## config.mk

```make
export PLATFORM = ihp-sg13g2
export DESIGN_NAME = zone_stat_scheduler
export DESIGN_NICKNAME = d
export VERILOG_FILES = /design/src/rtl/zone_stat_scheduler.sv
export SDC_FILE = /design/constraint.sdc
export NUM_CORES = 2
export LEC_CHECK = 0
export ABC_CLOCK_PERIOD_IN_PS = 4300
export BUFFER_PORTS_ARGS = -buffer_cell sg13g2_buf_2
export CAP_MARGIN = 20
export CORE_MARGIN = 25
export CORE_UTILIZATION = 35
export DETAILED_ROUTE_END_ITERATION = 16
export PLACE_DENSITY = 0.47
export REMOVE_ABC_BUFFERS = 1
export SLEW_MARGIN = 10
export SYNTH_ARGS = -nofsm -noshare
export SYNTH_HDL_FRONTEND = slang
export SYNTH_SLANG_ARGS = --single-unit
```

## constraint.sdc

```tcl
create_clock -name i_pix_clk -period 4.3 [get_ports i_pix_clk]
set_input_delay 1.075 -clock i_pix_clk [delete_from_list [all_inputs] [get_ports i_pix_clk]]
set_output_delay 1.075 -clock i_pix_clk [all_outputs]
set_load 0.05 [all_outputs]
```

## src/rtl/zone_stat_scheduler.sv

```systemverilog
// -----------------------------------------------------------------------------
// zone_stat_scheduler
//
// Purpose:
//   Local-dimming zone statistics for a mini-LED backlight. Pixels arrive as a
//   registered gray stream with their coordinates. For every zone in the
//   current zone-row band the block tracks the peak gray level and the gray
//   sum. When a band completes, its 16 records {zone_x, zone_y, max, mean} are
//   drained over a valid/ready stream while the next band accumulates into the
//   other bank. If the previous band is still draining when a new band
//   completes, the new band is dropped and counted.
//
// Ports:
//   i_pix_clk   pixel clock (only clock)
//   rst_n       asynchronous active-low reset
//   gray_de     data_gray / pix_x / pix_y valid this cycle
//   data_gray   8-bit gray pixel value
//   pix_x       pixel column, 1..H_ACT
//   pix_y       pixel row,    1..V_ACT
//   zone_valid  zone record valid
//   zone_ready  downstream accepts the record when zone_valid && zone_ready
//   zone_x      zone column of the record
//   zone_y      zone row of the record
//   zone_max    peak gray in the zone
//   zone_avg    mean gray in the zone, clamped to 255
//   frame_done  1-cycle pulse after the last record of the last band is accepted
//   band_drop   1-cycle pulse when a completed band is discarded
//   drop_cnt    saturating count of dropped bands since reset
// -----------------------------------------------------------------------------
module zone_stat_scheduler #(
   parameter int H_ACT     = 1280,
   parameter int V_ACT     = 800,
   parameter int ZONE_W    = 80,
   parameter int ZONE_H    = 80,
   parameter int AVG_MUL   = 41,
   parameter int AVG_SHIFT = 18
) (
   input  logic        i_pix_clk,
   input  logic        rst_n,
   input  logic        gray_de,
   input  logic [7:0]  data_gray,
   input  logic [10:0] pix_x,
   input  logic [10:0] pix_y,
   output logic        zone_valid,
   input  logic        zone_ready,
   output logic [3:0]  zone_x,
   output logic [3:0]  zone_y,
   output logic [7:0]  zone_max,
   output logic [7:0]  zone_avg,
   output logic        frame_done,
   output logic        band_drop,
   output logic [7:0]  drop_cnt
);

   localparam int ZONES_X = H_ACT / ZONE_W;
   localparam int ZONES_Y = V_ACT / ZONE_H;
   localparam int SUM_W   = $clog2(ZONE_W * ZONE_H * 255 + 1);
   localparam int MUL_W   = $clog2(AVG_MUL + 1);
   localparam int PROD_W  = SUM_W + MUL_W;
   localparam int CW      = $clog2(ZONE_W + 1);
   localparam int RW      = $clog2(ZONE_H + 1);

   localparam logic [10:0]     H_LAST   = 11'(H_ACT);
   localparam logic [CW-1:0]   COL_WRAP = CW'(ZONE_W);
   localparam logic [RW-1:0]   ROW_WRAP = RW'(ZONE_H);
   localparam logic [3:0]      LAST_K   = 4'(ZONES_X - 1);
   localparam logic [3:0]      LAST_ZY  = 4'(ZONES_Y - 1);
   localparam logic [PROD_W-1:0] AVG_CLAMP = PROD_W'(255);

   localparam logic [0:0] ST_IDLE  = 1'b0;
   localparam logic [0:0] ST_DRAIN = 1'b1;

   // ---------------------------------------------------------------------------
   // Zone position tracking. The _d values are the position of the pixel on
   // the inputs this cycle; the _q values are the position of the last pixel.
   // ---------------------------------------------------------------------------
   logic [CW-1:0] col_q, col_d;
   logic [RW-1:0] row_q, row_d;
   logic [3:0]    zx_q, zx_d;
   logic [3:0]    zy_q, zy_d;
   logic          band_end_q, band_end_d;

   // NOTE: every always_comb output gets a default first, so no path can
   // leave a signal unassigned and infer a latch.
   always_comb begin
      col_d = col_q;
      zx_d  = zx_q;
      row_d = row_q;
      zy_d  = zy_q;
      if (gray_de) begin
         if (pix_x == 11'd1) begin
            col_d = CW'(1);
            zx_d  = 4'd0;
            if (pix_y == 11'd1) begin
               row_d = RW'(1);
               zy_d  = 4'd0;
            end else if (row_q == ROW_WRAP) begin
               row_d = RW'(1);
               zy_d  = zy_q + 4'd1;
            end else begin
               row_d = row_q + RW'(1);
            end
         end else if (col_q == COL_WRAP) begin
            col_d = CW'(1);
            zx_d  = zx_q + 4'd1;
         end else begin
            col_d = col_q + CW'(1);
         end
      end
   end

   // Last pixel of the last line of a zone row (cycle N).
   assign band_end_d = gray_de && (pix_x == H_LAST) && (row_d == ROW_WRAP);

   // ---------------------------------------------------------------------------
   // Drain control state
   // ---------------------------------------------------------------------------
   logic [0:0] state_q, state_d;
   logic       sel_q, sel_d;         // bank currently accumulating
   logic [3:0] k_q, k_d;             // entry currently presented
   logic [3:0] band_zy_q, band_zy_d;
   logic       valid_q, valid_d;
   logic [7:0] max_q, max_d;
   logic [7:0] avg_q, avg_d;
   logic       frame_done_q, frame_done_d;
   logic [7:0] drop_cnt_q, drop_cnt_d;

   // A swap happens the cycle after band end, only if nothing is draining.
   logic swap;
   assign swap = band_end_q && (state_q == ST_IDLE);

   // ---------------------------------------------------------------------------
   // Two banks of 16 x {max, sum}
   // ---------------------------------------------------------------------------
   logic [7:0]       max_mem [2][16];
   logic [SUM_W-1:0] sum_mem [2][16];

   logic             wr_bank;
   logic             first_pix;
   logic [7:0]       acc_max, new_max;
   logic [SUM_W-1:0] acc_sum, new_sum;

   // The pixel arriving on the swap cycle already belongs to the next band,
   // so it must land in the bank that is about to become the accumulator.
   always_comb begin
      wr_bank   = swap ? ~sel_q : sel_q;
      first_pix = (col_d == CW'(1)) && (row_d == RW'(1));
      acc_max   = max_mem[wr_bank][zx_d];
      acc_sum   = sum_mem[wr_bank][zx_d];
      if (first_pix) begin
         new_max = data_gray;
         new_sum = SUM_W'(data_gray);
      end else begin
         new_max = (data_gray > acc_max) ? data_gray : acc_max;
         new_sum = acc_sum + SUM_W'(data_gray);
      end
   end

   // NOTE: bank storage has no reset; every entry is overwritten by the first
   // pixel of its zone before it can be drained, so stale contents never leak.
   always_ff @(posedge i_pix_clk) begin
      if (gray_de) begin
         max_mem[wr_bank][zx_d] <= new_max;
         sum_mem[wr_bank][zx_d] <= new_sum;
      end
   end

   // ---------------------------------------------------------------------------
   // Drain read path: entry 0 of the freshly completed bank on a swap,
   // otherwise the entry following the one currently presented.
   // ---------------------------------------------------------------------------
   logic              rd_bank;
   logic [3:0]        rd_idx;
   logic [7:0]        rd_max;
   logic [SUM_W-1:0]  rd_sum;
   logic [PROD_W-1:0] prod;
   logic [PROD_W-1:0] avg_wide;
   logic [7:0]        rd_avg;

   always_comb begin
      rd_bank  = swap ? sel_q : ~sel_q;
      rd_idx   = swap ? 4'd0 : k_q + 4'd1;
      rd_max   = max_mem[rd_bank][rd_idx];
      rd_sum   = sum_mem[rd_bank][rd_idx];
      prod     = PROD_W'(rd_sum) * PROD_W'(AVG_MUL);
      avg_wide = prod >> AVG_SHIFT;
      rd_avg   = (avg_wide > AVG_CLAMP) ? 8'hFF : avg_wide[7:0];
   end

   // ---------------------------------------------------------------------------
   // Drain FSM
   // ---------------------------------------------------------------------------
   logic accept;
   assign accept = valid_q && zone_ready;

   always_comb begin
      state_d      = state_q;
      sel_d        = sel_q;
      k_d          = k_q;
      band_zy_d    = band_zy_q;
      valid_d      = valid_q;
      max_d        = max_q;
      avg_d        = avg_q;
      frame_done_d = 1'b0;
      drop_cnt_d   = drop_cnt_q;
      case (state_q)
         ST_IDLE: begin
            if (band_end_q) begin
               state_d   = ST_DRAIN;
               sel_d     = ~sel_q;
               k_d       = 4'd0;
               band_zy_d = zy_q;   // still the zone row of pixel N
               valid_d   = 1'b1;
               max_d     = rd_max;
               avg_d     = rd_avg;
            end
         end
         ST_DRAIN: begin
            if (band_end_q && (drop_cnt_q != 8'hFF)) begin
               drop_cnt_d = drop_cnt_q + 8'd1;
            end
            if (accept) begin
               if (k_q == LAST_K) begin
                  state_d      = ST_IDLE;
                  valid_d      = 1'b0;
                  frame_done_d = (band_zy_q == LAST_ZY);
               end else begin
                  k_d   = k_q + 4'd1;
                  max_d = rd_max;
                  avg_d = rd_avg;
               end
            end
         end
         default: state_d = ST_IDLE;
      endcase
   end

   // NOTE: sequential state uses non-blocking assignments only, so every flop
   // samples the pre-edge value of the others regardless of evaluation order.
   always_ff @(posedge i_pix_clk or negedge rst_n) begin
      if (!rst_n) begin
         col_q        <= '0;
         row_q        <= '0;
         zx_q         <= '0;
         zy_q         <= '0;
         band_end_q   <= 1'b0;
         state_q      <= ST_IDLE;
         sel_q        <= 1'b0;
         k_q          <= '0;
         band_zy_q    <= '0;
         valid_q      <= 1'b0;
         max_q        <= '0;
         avg_q        <= '0;
         frame_done_q <= 1'b0;
         drop_cnt_q   <= '0;
      end else begin
         col_q        <= col_d;
         row_q        <= row_d;
         zx_q         <= zx_d;
         zy_q         <= zy_d;
         band_end_q   <= band_end_d;
         state_q      <= state_d;
         sel_q        <= sel_d;
         k_q          <= k_d;
         band_zy_q    <= band_zy_d;
         valid_q      <= valid_d;
         max_q        <= max_d;
         avg_q        <= avg_d;
         frame_done_q <= frame_done_d;
         drop_cnt_q   <= drop_cnt_d;
      end
   end

   assign zone_valid = valid_q;
   assign zone_x     = k_q;
   assign zone_y     = band_zy_q;
   assign zone_max   = max_q;
   assign zone_avg   = avg_q;
   assign frame_done = frame_done_q;
   assign band_drop  = band_end_q && (state_q == ST_DRAIN);
   assign drop_cnt   = drop_cnt_q;

endmodule

```

## ihp-sg13g2_excerpts/config.mk

```make
# Excerpt of ihp-sg13g2/config.mk
# A value set with ?= is a default, which the design's own settings replace.
export DONT_USE_CELLS += \
sg13g2_lgcp_1 \
sg13g2_sighold \
sg13g2_slgcp_1 \
sg13g2_dfrbp_2
export IO_PLACER_V ?= Metal2
export IO_PLACER_H ?= Metal3
export MIN_ROUTING_LAYER    ?= Metal2
export MAX_ROUTING_LAYER    ?= Metal5
```

## ihp-sg13g2_excerpts/tech.lef

```lef
# Excerpt of ihp-sg13g2/lef/sg13g2_tech.lef
LAYER Metal2
  TYPE ROUTING ;
  DIRECTION VERTICAL ;
  PITCH 0.48 ;
  WIDTH 0.20 ;
END Metal2
LAYER Metal3
  TYPE ROUTING ;
  DIRECTION HORIZONTAL ;
  PITCH 0.42 ;
  WIDTH 0.20 ;
END Metal3
LAYER Metal4
  TYPE ROUTING ;
  DIRECTION VERTICAL ;
  PITCH 0.48 ;
  WIDTH 0.20 ;
END Metal4
LAYER Metal5
  TYPE ROUTING ;
  DIRECTION HORIZONTAL ;
  PITCH 0.42 ;
  WIDTH 0.20 ;
END Metal5
# Excerpt of ihp-sg13g2/lef/sg13g2_stdcell.lef
SITE CoreSite
  CLASS CORE ;
  SIZE 0.48 BY 3.78 ;
END CoreSite
```

## ihp-sg13g2_excerpts/setRC.tcl

```tcl
# Excerpt of ihp-sg13g2/setRC.tcl
# kohm/um and pF/um, for estimates until the routed wires are extracted.
set_layer_rc -layer Metal2 -resistance 2.53519E-03 -capacitance 1.69121E-04
set_layer_rc -layer Metal3 -resistance 1.54329E-03 -capacitance 1.82832E-04
set_layer_rc -layer Metal4 -resistance 6.31424E-04 -capacitance 1.66454E-04
set_layer_rc -layer Metal5 -resistance 6.84051E-04 -capacitance 8.57431E-05
set_wire_rc -signal -resistance 2.07259E-03 -capacitance 1.73072E-04
set_wire_rc -clock -resistance 2.48603E-03 -capacitance 1.44812E-04
```

## ihp-sg13g2_excerpts/cells.lib

```liberty
/* Parts of the Liberty data used for synthesis and timing (excerpt, values as in the source). It
   holds, for a selection of cell families, the type with the most total area after synthesis. Some
   cells of the worst setup path after synthesis are included. Delay tables are given for some arcs
   of that path. Where several tables fit an arc's edges, the slowest sets its delay; tables that
   set no delay on this path are left out. Further tables are examples, with their first few index
   points only. Other cells, attributes and tables are omitted. */
/* ihp-sg13g2/lib/sg13g2_stdcell_typ_1p20V_25C.lib */
library (sg13g2_stdcell_typ_1p20V_25C) {
  delay_model : table_lookup;
  capacitive_load_unit (1,pf);
  leakage_power_unit : "1pW";
  time_unit : "1ns";
  voltage_unit : "1V";
  nom_temperature : 25;
  nom_voltage : 1.2;
  operating_conditions (sg13g2_stdcell_typ_1p20V_25C) {
    process : 1;
    temperature : 25;
    voltage : 1.2;
  }
  lu_table_template (TIMING_DELAY_7x7ds1) {
    variable_1 : input_net_transition;
    variable_2 : total_output_net_capacitance;
  }
  power_lut_template (passive_POWER_7x1ds1) {
    variable_1 : input_transition_time;
  }
  cell (sg13g2_a22oi_1) {
    area : 10.8486;
    pin (Y) {
      direction : "output";
      function : "!((A1*A2)+(B1*B2))";
      timing () {
        related_pin : "B1";
        timing_sense : negative_unate;
        timing_type : combinational;
        when : "(A1 * !A2)";
        cell_fall (TIMING_DELAY_7x7ds1) {
          index_1 ("0.0186, 0.0966, 0.174, 0.3294, 0.6408, 1.263, 2.5074");
          index_2 ("0.001, 0.0234, 0.039, 0.0648, 0.108, 0.18, 0.3");
          values ( \
            "0.0392895, 0.132523, 0.196442, 0.30198, 0.478713, 0.772767, 1.26256", \
            "0.0650739, 0.169775, 0.234439, 0.340291, 0.517098, 0.811561, 1.30114", \
            "0.0807496, 0.201356, 0.269038, 0.376183, 0.553323, 0.847641, 1.33809", \
            "0.101953, 0.253105, 0.329126, 0.443632, 0.624518, 0.919581, 1.40981", \
            "0.129183, 0.333669, 0.427206, 0.559187, 0.756708, 1.06264, 1.55541", \
            "0.164868, 0.452975, 0.575339, 0.742205, 0.976654, 1.3183, 1.8381", \
            "0.213162, 0.613124, 0.787726, 1.0131, 1.31454, 1.73101, 2.32556" \
          );
        }
      }
    }
    pin (A1) {
      direction : "input";
      capacitance : 0.00310361;
    }
    pin (A2) {
      direction : "input";
      capacitance : 0.00309569;
    }
    pin (B1) {
      direction : "input";
      capacitance : 0.00303787;
    }
    pin (B2) {
      direction : "input";
      capacitance : 0.00301539;
    }
  }
  cell (sg13g2_dfrbpq_1) {
    area : 48.9888;
    cell_leakage_power : 510.516;
    pin (Q) {
      direction : "output";
      function : "IQ";
    }
    pin (CLK) {
      direction : "input";
      capacitance : 0.00276968;
      internal_power () {
        rise_power (passive_POWER_7x1ds1) {
          index_1 ("0.0186, 0.0966");
          values ( \
            "0.0110468, 0.0106605" \
          );
        }
      }
    }
    pin (D) {
      direction : "input";
      capacitance : 0.00141962;
    }
    pin (RESET_B) {
      direction : "input";
      capacitance : 0.00508666;
    }
    ff (IQ,IQN) {
      clear : "RESET_B'";
      clocked_on : "CLK";
      next_state : "D";
    }
  }
  cell (sg13g2_mux2_1) {
    area : 18.144;
    cell_leakage_power : 246.339;
    pin (X) {
      direction : "output";
      function : "(!S*A0)+(S*A1)";
    }
    pin (A0) {
      direction : "input";
      capacitance : 0.00278055;
    }
    pin (A1) {
      direction : "input";
      capacitance : 0.00288461;
    }
    pin (S) {
      direction : "input";
      capacitance : 0.00505031;
    }
  }
  cell (sg13g2_nand2_1) {
    area : 7.2576;
    cell_leakage_power : 81.2456;
    pin (Y) {
      direction : "output";
      function : "!(A*B)";
    }
    pin (A) {
      direction : "input";
      capacitance : 0.00288593;
    }
    pin (B) {
      direction : "input";
      capacitance : 0.00297812;
    }
  }
  cell (sg13g2_nor2_1) {
    area : 7.2576;
    pin (Y) {
      direction : "output";
      function : "!(A+B)";
      timing () {
        related_pin : "A";
        timing_sense : negative_unate;
        timing_type : combinational;
        cell_fall (TIMING_DELAY_7x7ds1) {
          index_1 ("0.0186, 0.0966, 0.174, 0.3294, 0.6408, 1.263, 2.5074");
          index_2 ("0.001, 0.0234, 0.039, 0.0648, 0.108, 0.18, 0.3");
          values ( \
            "0.025147, 0.0766595, 0.111257, 0.168277, 0.263659, 0.422567, 0.687349", \
            "0.0514367, 0.123247, 0.160424, 0.218452, 0.313842, 0.472716, 0.7375", \
            "0.0665129, 0.158645, 0.202051, 0.265063, 0.362905, 0.521918, 0.786488", \
            "0.0866908, 0.21205, 0.267323, 0.343777, 0.45335, 0.618683, 0.883989", \
            "0.113926, 0.290583, 0.365769, 0.466, 0.602317, 0.793894, 1.07699", \
            "0.148626, 0.400171, 0.507214, 0.64446, 0.829718, 1.07396, 1.41199", \
            "0.191444, 0.541828, 0.697173, 0.897456, 1.15292, 1.49153, 1.93182" \
          );
        }
      }
    }
    pin (A) {
      direction : "input";
      capacitance : 0.00304068;
    }
    pin (B) {
      direction : "input";
      capacitance : 0.00291906;
    }
  }
  cell (sg13g2_o21ai_1) {
    area : 9.072;
    cell_leakage_power : 126.64;
    pin (Y) {
      direction : "output";
      function : "!((A1+A2)*B1)";
    }
    pin (A1) {
      direction : "input";
      capacitance : 0.00337155;
    }
    pin (A2) {
      direction : "input";
      capacitance : 0.0033406;
    }
    pin (B1) {
      direction : "input";
      capacitance : 0.00320963;
    }
  }
}
```

Word-level counts from Yosys, hierarchy flattened

Memories as Yosys holds them, arrays and structs flattened.
Index checks and enable logic that the tools add are counted.
W data, S select, Z words.

Equality and inequality tests: 15
Magnitude comparators: 5
Reductions and logical operators: 14
Add/subtract/negate cells: 7
Muxes and demuxes: 61
Multipliers: 1
Bitwise gates (word level): 4

Operators with widths:

| kind                    | number |
|---|---|
| $mux W336               | 1 |
| $bmux W21 S4            | 2 |
| $mux W128               | 1 |
| $mux W21                | 6 |
| $mux W8                 | 14 |
| $demux W21 S4           | 1 |
| $bmux W8 S4             | 2 |
| $mux W7                 | 7 |
| $mux W4                 | 9 |
| $demux W8 S4            | 1 |
| $pmux W8 S2             | 2 |
| $mul A21 B6 Y27 const B | 1 |
| $eq A11 B1 Y1 const B   | 2 |
| $add A21 B8 Y21         | 1 |
| $eq A7 B7 Y1 const B    | 3 |
| $add A7 B1 Y7 const B   | 2 |
| $eq A7 B1 Y1 const B    | 2 |
| $add A4 B1 Y4 const B   | 3 |
| $mux W1                 | 12 |
| $eq A11 B11 Y1 const B  | 1 |
| $ge A5 B5 Y1 const B    | 2 |
| $not A4 Y5              | 2 |
| $gt A9 B8 Y1 const B    | 1 |
| $reduce_and A3 Y1       | 3 |
| 13 further kinds        | 26 |

Memories: 2
Bits in registers: 59
Logic and storage cells: 123
Memory bits (writable): 928
Output and inout bits: 35
Input bits: 34

Memories:

| name    | depth | bits a word | rd ports | clocked after Yosys merged registers in | wr ports | RTL line | source |
|---|---|---|---|---|---|---|---|
| sum_mem | 2     | 336         | 2        | 0                                       | 1        | 136      | `logic [SUM_W-1:0] sum_mem [2][16];` |
| max_mem | 2     | 128         | 2        | 0                                       | 1        | 135      | `logic [7:0] max_mem [2][16];` |

Depth between registers and ports, before layout

Word-level depth: 13
Gate-level depth with buffers: 28
Depth with buffers taken out: 18

Worst setup path after synthesis

No wires, ideal clock.

Path type: input -> register
From: input gray_de
To: memory max_mem[1][1] (netlist name)
Library setup time: 0.124 ns
Setup slack: 0.500 ns
Data arrival time: 3.676 ns
Data required time: 4.176 ns
Buffers on the path: 8
Cell stages on the path: 25
Cell sequence: and2_1 > and4_1 > buf_8 > xnor2_1 > buf_4 > buf_8 > buf_8 > buf_4 > mux2_1 > a22oi_1 > a21oi_1 > nor4_1 > a22oi_1 > o21ai_1 > and4_1 > a21oi_1 > a221oi_1 > nor2_1 > o21ai_1 > nor2_1 > buf_4 > mux2_1 > buf_4 > buf_4 > o21ai_1

Longest elaborated chain between the ends: 8
Elaborated cells on any way between the ends: 20
Classes of those cells: order compare (3); eq/ne (2); mux (12); bitwise (1); reduce/logical (2)

RTL lines:

| what                                        | RTL line | source |
|---|---|---|
| from (decl)                                 | 40       | `input logic gray_de,` |
| $mux W4                                     | 90       | `if (gray_de) begin` |
| $not A4 Y5 (implied by the code)            | 148, 163 |  |
| $bmux W8 S4                                 | 148      | `acc_max = max_mem[wr_bank][zx_d];` |
| $mux W8 (implied by the code) (2 in series) | 148      |  |
| $gt A8 B8 Y1                                | 154      | `new_max = (data_gray > acc_max) ? data_gray : acc_max;` |
| $mux W8                                     | 154      |  |
| $mux W8                                     | 150      | `if (first_pix) begin` |
| to (decl)                                   | 135      |  |

Parallel ways exist; a longest one is shown, timed or not. The select of a mux whose other input is x is not followed.

Worst setup path after layout

From: input gray_de
To: memory sum_mem[1][35] (netlist name)

Longest elaborated chain between the ends: 7
Elaborated cells on any way between the ends: 19
Classes of those cells: add/sub (1); order compare (2); eq/ne (2); mux (11); bitwise (1); reduce/logical (2)

RTL lines:

| what                                                                  | RTL line | source |
|---|---|---|
| $mux W4                                                               | 90       |  |
| $not A4 Y5 (implied by the code)                                      | 149, 164 |  |
| $bmux W21 S4 (tied with other cells)                                  | 149      | `acc_sum = sum_mem[wr_bank][zx_d];` |
| $mux W21 (implied by the code) or $logic_and A1 B1 Y1 (tied branches) | 149, 164 |  |
| $mux W21 (on tied branches)                                           | 149, 164 |  |
| $add A21 B8 Y21 or $demux W21 S4 (tied branches)                      | 155, 164 |  |
| $mux W21 or $mux W336 (tied branches)                                 | 150, 164 |  |
| to (decl)                                                             | 136      |  |

Parallel ways exist; a longest one is shown, timed or not. The select of a mux whose other input is x is not followed.

The excerpt's cells in the synthesized netlist

Cells by type:

| library cell                  | number | total area (µm²) |
|---|---|---|
| dfrbpq_1                      | 987    | 48351.9 |
| o21ai_1                       | 1170   | 10614.2 |
| mux2_1                        | 567    | 10287.6 |
| nand2_1                       | 1249   | 9064.7 |
| a22oi_1                       | 247    | 2679.6 |
| nor2_1                        | 182    | 1320.9 |
| types not in the excerpt (37) | 2122   | 27288.6 |
| total                         | 6524   | 109607.6 |

Cell delays on the worst setup path before layout

No wires, ideal clock.

Path type: input -> register
Input arrival: 1.0750 ns

Arcs:

| library cell | timing arc | edge in and out | input slew (ns) | load (pF) | cell delay (ns) |
|---|---|---|---|---|---|
| and2_1       | A to X     | rise to rise    | 0.0000          | 0.0057    | 0.0729 |
| and4_1       | D to X     | rise to rise    | 0.0374          | 0.0087    | 0.1749 |
| buf_8        | A to X     | rise to rise    | 0.0615          | 0.0257    | 0.0864 |
| xnor2_1      | B to Y     | rise to rise    | 0.0282          | 0.0039    | 0.0806 |
| buf_4        | A to X     | rise to rise    | 0.0698          | 0.0430    | 0.1329 |
| buf_8        | A to X     | rise to rise    | 0.0604          | 0.0562    | 0.0979 |
| buf_8        | A to X     | rise to rise    | 0.0426          | 0.0508    | 0.0871 |
| buf_4        | A to X     | rise to rise    | 0.0394          | 0.0510    | 0.1229 |
| mux2_1       | S to X     | rise to fall    | 0.0670          | 0.0029    | 0.1649 |
| a22oi_1      | B1 to Y    | fall to rise    | 0.0353          | 0.0030    | 0.0754 |
| a21oi_1      | A1 to Y    | rise to fall    | 0.0677          | 0.0030    | 0.0671 |
| nor4_1       | A to Y     | fall to rise    | 0.0469          | 0.0061    | 0.1859 |
| a22oi_1      | B1 to Y    | rise to fall    | 0.1652          | 0.0032    | 0.0904 |
| o21ai_1      | A2 to Y    | fall to rise    | 0.0684          | 0.0054    | 0.1091 |
| and4_1       | D to X     | rise to rise    | 0.0957          | 0.0030    | 0.1745 |
| a21oi_1      | B1 to Y    | rise to fall    | 0.0388          | 0.0030    | 0.0330 |
| a221oi_1     | A2 to Y    | fall to rise    | 0.0407          | 0.0030    | 0.1452 |
| nor2_1       | A to Y     | rise to fall    | 0.1082          | 0.0063    | 0.0715 |
| o21ai_1      | A1 to Y    | fall to rise    | 0.0471          | 0.0030    | 0.0913 |
| nor2_1       | B to Y     | rise to fall    | 0.0746          | 0.0036    | 0.0451 |
| buf_4        | A to X     | fall to fall    | 0.0295          | 0.0350    | 0.0913 |
| mux2_1       | S to X     | fall to rise    | 0.0414          | 0.0039    | 0.1341 |
| buf_4        | A to X     | rise to rise    | 0.0437          | 0.0185    | 0.0986 |
| buf_4        | A to X     | rise to rise    | 0.0367          | 0.0347    | 0.1082 |
| o21ai_1      | A1 to Y    | rise to fall    | 0.0517          | 0.0014    | 0.0596 |

Data arrival time: 3.6760 ns
Data required time: 4.1762 ns
Setup slack: 0.5002 ns

==> flow_summary.yaml <==
outcome:
  status: "finished, violations left"
  violations: "fanout limit"
sta:
  slew_headroom: 0.6928
  period_minus_slack_ns: 4.227
  finalSetupViolCount: 0
  finalHoldViolations: 0
  hold_ws_ns: 0.2727
  slew_viol_final: 0
  skew_ns: 0.01379
  fin_crit_sh: 0.9830
  worst-slew-pin-transition_ns: 0.7703
  max_freq_ghz: 0.2366
  setup_slack_ns: 0.07328
  drv_fanout: 2
synth:
  yosys_warnings: 1
  synthFlopType: "dfrbpq_1"
  syn_area_um2: 109600
  synth_cells: 6524
  ys_ff_latch: 987
  synth_cell_types: 43
  synth.avg_cell_area_um2: 16.80
  ys_seq_area_frac: 0.4411
layout:
  area_delta_synth_final_pct: 18.03
  final_cells: 8226
  final_area_um2: 129400
  layout-drive-gt1-share: 0.1019
  final_nets: 8255
  final_util: 0.4167
  fill_cells: 19050
job:
  cap_viol_max_count: 0
floorplan:
  num_rows: 147
  io_pins: 69
  fp.dieArea_um2: 371700
  initial_core_util: 0.3531
  nWellTaps: 0
  core-area_um2: 310500
  die_w_um: 609.6
  fp.dieH_um: 609.6
global_routing:
  grt_usage: 0.1187
  grt_pass1_vias: 53250
  grt_pass1_wl_um: 481100
  overflow: 0
  grt_antenna_before_repair: 5
  grt_start_max_net_pins: 17
clock_network:
  cts_sinks: 987
  cts_made_buffers: 173
  cts_tree: "done"
  clk_latency_ns: 0.44
  root_buffer: "buf_16"
  h-tree-depth: 5
  clockBufferDepth: 4
  path_clk_slew_ns: 0.02
setup_path:
  rrSetupSlack_ns: 0.24
  reg2reg_from: "zone_x[0]$_DFFE_PN0P_"
  critPathSlowestCell: "and4_2"
  r2r_cells: 21
  worst-setup-path-type: "input port to flip-flop"
  end_kind: "flip-flop"
  crit_required_ns: 4.60
  crit_family: "buffers and inverters"
  crit_buf_inv: 13
  arrival_ns: 4.53
  crit_top_cell: "buf_8"
  max_stage_delay_ns: 0.22
  path_max_fanout: 8
  start_kind: "input port"
  reg2reg_to: "zone_avg[6]$_DFFE_PN0P_"
placement:
  placedCellCount: 8018
  placed_cell_area_um2: 120800
  place_ws_ns: -0.7737
  place_congestion: 0.5184
  place.port_buffers: 68
  hpwl_um: 277200
drt:
  drt-initial-drc-count: 4171
  drc: 0
  dr_wl_metal3_um: 166500
  firstDrtPassIters: 6
  top_layer: "Metal5"
  wl_per_cell_um: 42.77
  route.metal4.wl_um: 18710
  postRouteAntennaNets: 0
  routed-via-count: 54770
  wl_metal2_um: 164900
  viasPerCell: 6.658
  routed_wl_um: 351800
min_path:
  hp-class: "flip-flop to flip-flop"
  min_from: "zone_y[2]$_DFFE_PN0P_"
  hold_end: "frame_done$_DFF_PN0_"
  min_path_cells: 1
power_and_ir_drop:
  powerDensity_nw_per_um2: 189.5
  vdd_ir_drop_max_mv: 10.77
  p_leak_nw: 12030
-- worst register-to-register path, stage delays in order, from the launching register on --
cell      delay (ns)
dfrbpq_1        0.31
buf_1           0.22
buf_1           0.35
nand2b_1        0.34
nor3_1          0.12
or3_1           0.16
a221oi_1        0.21
or4_1           0.30
nand2_1         0.22
nor2_1          0.28
a21o_1          0.21
a21oi_1         0.07
nor2_1          0.09
a221oi_1        0.10
a221oi_1        0.16
buf_2           0.13
o21ai_1         0.09
buf_2           0.11
nor3_2          0.16
or4_1           0.14
nand4_1         0.10
o21ai_1         0.07
-- per-layer routing --
metal,track usage,vias to the layer above
Metal1,-,26340
Metal2,0.2659,26330
Metal3,0.2064,2012
Metal4,0.006497,86
Metal5,0.001176,-
-- layout by cell type (no fill, tap or decap), types with 48 or more instances in the layout --
cell,n
nand2_1,1245
o21ai_1,1170
dfrbpq_1,986
tiehi,928
buf_1,755
mux2_1,567
buf_2,325
a22oi_1,247
a21oi_1,225
buf_16,189
nor2_1,181
buf_8,141
mux4_1,139
inv_1,123
a221oi_1,123
nand3_1,122
buf_4,121
nand2b_1,96
xnor2_1,89
nor3_1,82
and2_1,49
a21o_1,48
-- layout make-up --
type | instances | area, um^2 | area share
repair buffers | 1353 | 14010 | 0.1083
clock buffers | 178 | 8074 | 0.06241
multi-input cells | 4651 | 51480 | 0.3979
diodes | 2 | 10.89 | 0.00008414
inverters | 127 | 713.1 | 0.005511
flip-flops and latches | 987 | 48350 | 0.3737
tie cells | 928 | 6735 | 0.05206
-- worst max-delay path by stage --
stage	startpoint	endpoint	slack, ns	cells after the start
finish	gray_de	sum_mem[1][35]$_DFFE_PP_	0.07	28
global route	pix_x[6]	sum_mem[0][58]$_DFFE_PP_	-0.004	28
CTS	zone_x[0]$_DFFE_PN0P_	zone_avg[1]$_DFFE_PN0P_	0.02	23
detailed placement	gray_de	max_mem[0][67]$_DFFE_PP_	-0.77	23
global placement	gray_de	max_mem[1][67]$_DFFE_PP_	-0.81	23
floorplan	sel_q$_DFFE_PN0P_	sum_mem[0][100]$_DFFE_PP_	-15.02	14
-- cells by family after synthesis --
family          after synthesis  synth area share
flops                       987            0.4411
xor+xnor                    111           0.01470
simple gates               2011            0.1487
buf+inv                     885           0.09012
other cells                   1        0.00006621
compound gates             1822            0.1629
mux                         707            0.1424
-- metrics by stage --
step / total power, mW / setup TNS [ns]
global route: 25.09 / -0.006961
floorplan: 13.69 / -
finish: 24.52 / 0
CTS: 24.48 / 0
global placement: 15.33 / -349.51
detailed placement: 15.33 / -394.72
-- registers in the layout (all words and copies together) (netlist names) --
| register | count |
|---|---|
| zone_valid | 1 |
| max_mem | 256 |
| row_q | 7 |
| zone_avg | 8 |
| sel_q | 1 |
| zx_q | 4 |
| zone_max | 8 |
| state_q | 1 |
| frame_done | 1 |
| zy_q | 4 |
| col_q | 7 |
| zone_x | 4 |
| sum_mem | 672 |
| drop_cnt | 8 |
| zone_y | 4 |
| band_end_q | 1 |
-- Yosys cell counts (all sizes together), types with 14 or more instances --
library cell  count  area, um^2
nand3b           22       279.4
a22oi           247        2680
a21o             49       622.3
dfrbpq          987       48350
nand3           122        1107
nand4            37       402.8
nand2b           97       880.0
mux2            568       10310
xnor2            89        1292
or3              18       230.4
nor2b            21       201.4
or2              22       199.6
and2             50       453.6
nand2          1250        9076
xor2             22       319.3
o21ai          1170       10610
inv             127       713.1
buf             758        9165
a21oi           233        2157
nor4             49       631.4
nor3             87       818.3
or4              14       203.2
mux4            139        5296
and3             20       254.0
a221oi          123        1785
nor2            196        1473
-- repair_timing --
item	4_1_cts	5_1_grt
pin swaps	2	19
setup buffers	5	23
resized for setup	3	40
endpoints found under the setup margin	411	613
hold buffers	0	0
cloned	0	0
-- report_power, final --
part | total (mW) | switching (mW) | internal, mW
logic | 2.63 | 1.53 | 1.10
clock network | 9.23 | 3.19 | 6.03
registers | 12.7 | 0.0702 | 12.6
total | 24.5 | 4.79 | 19.7
Power figures use the tool's default switching activity.
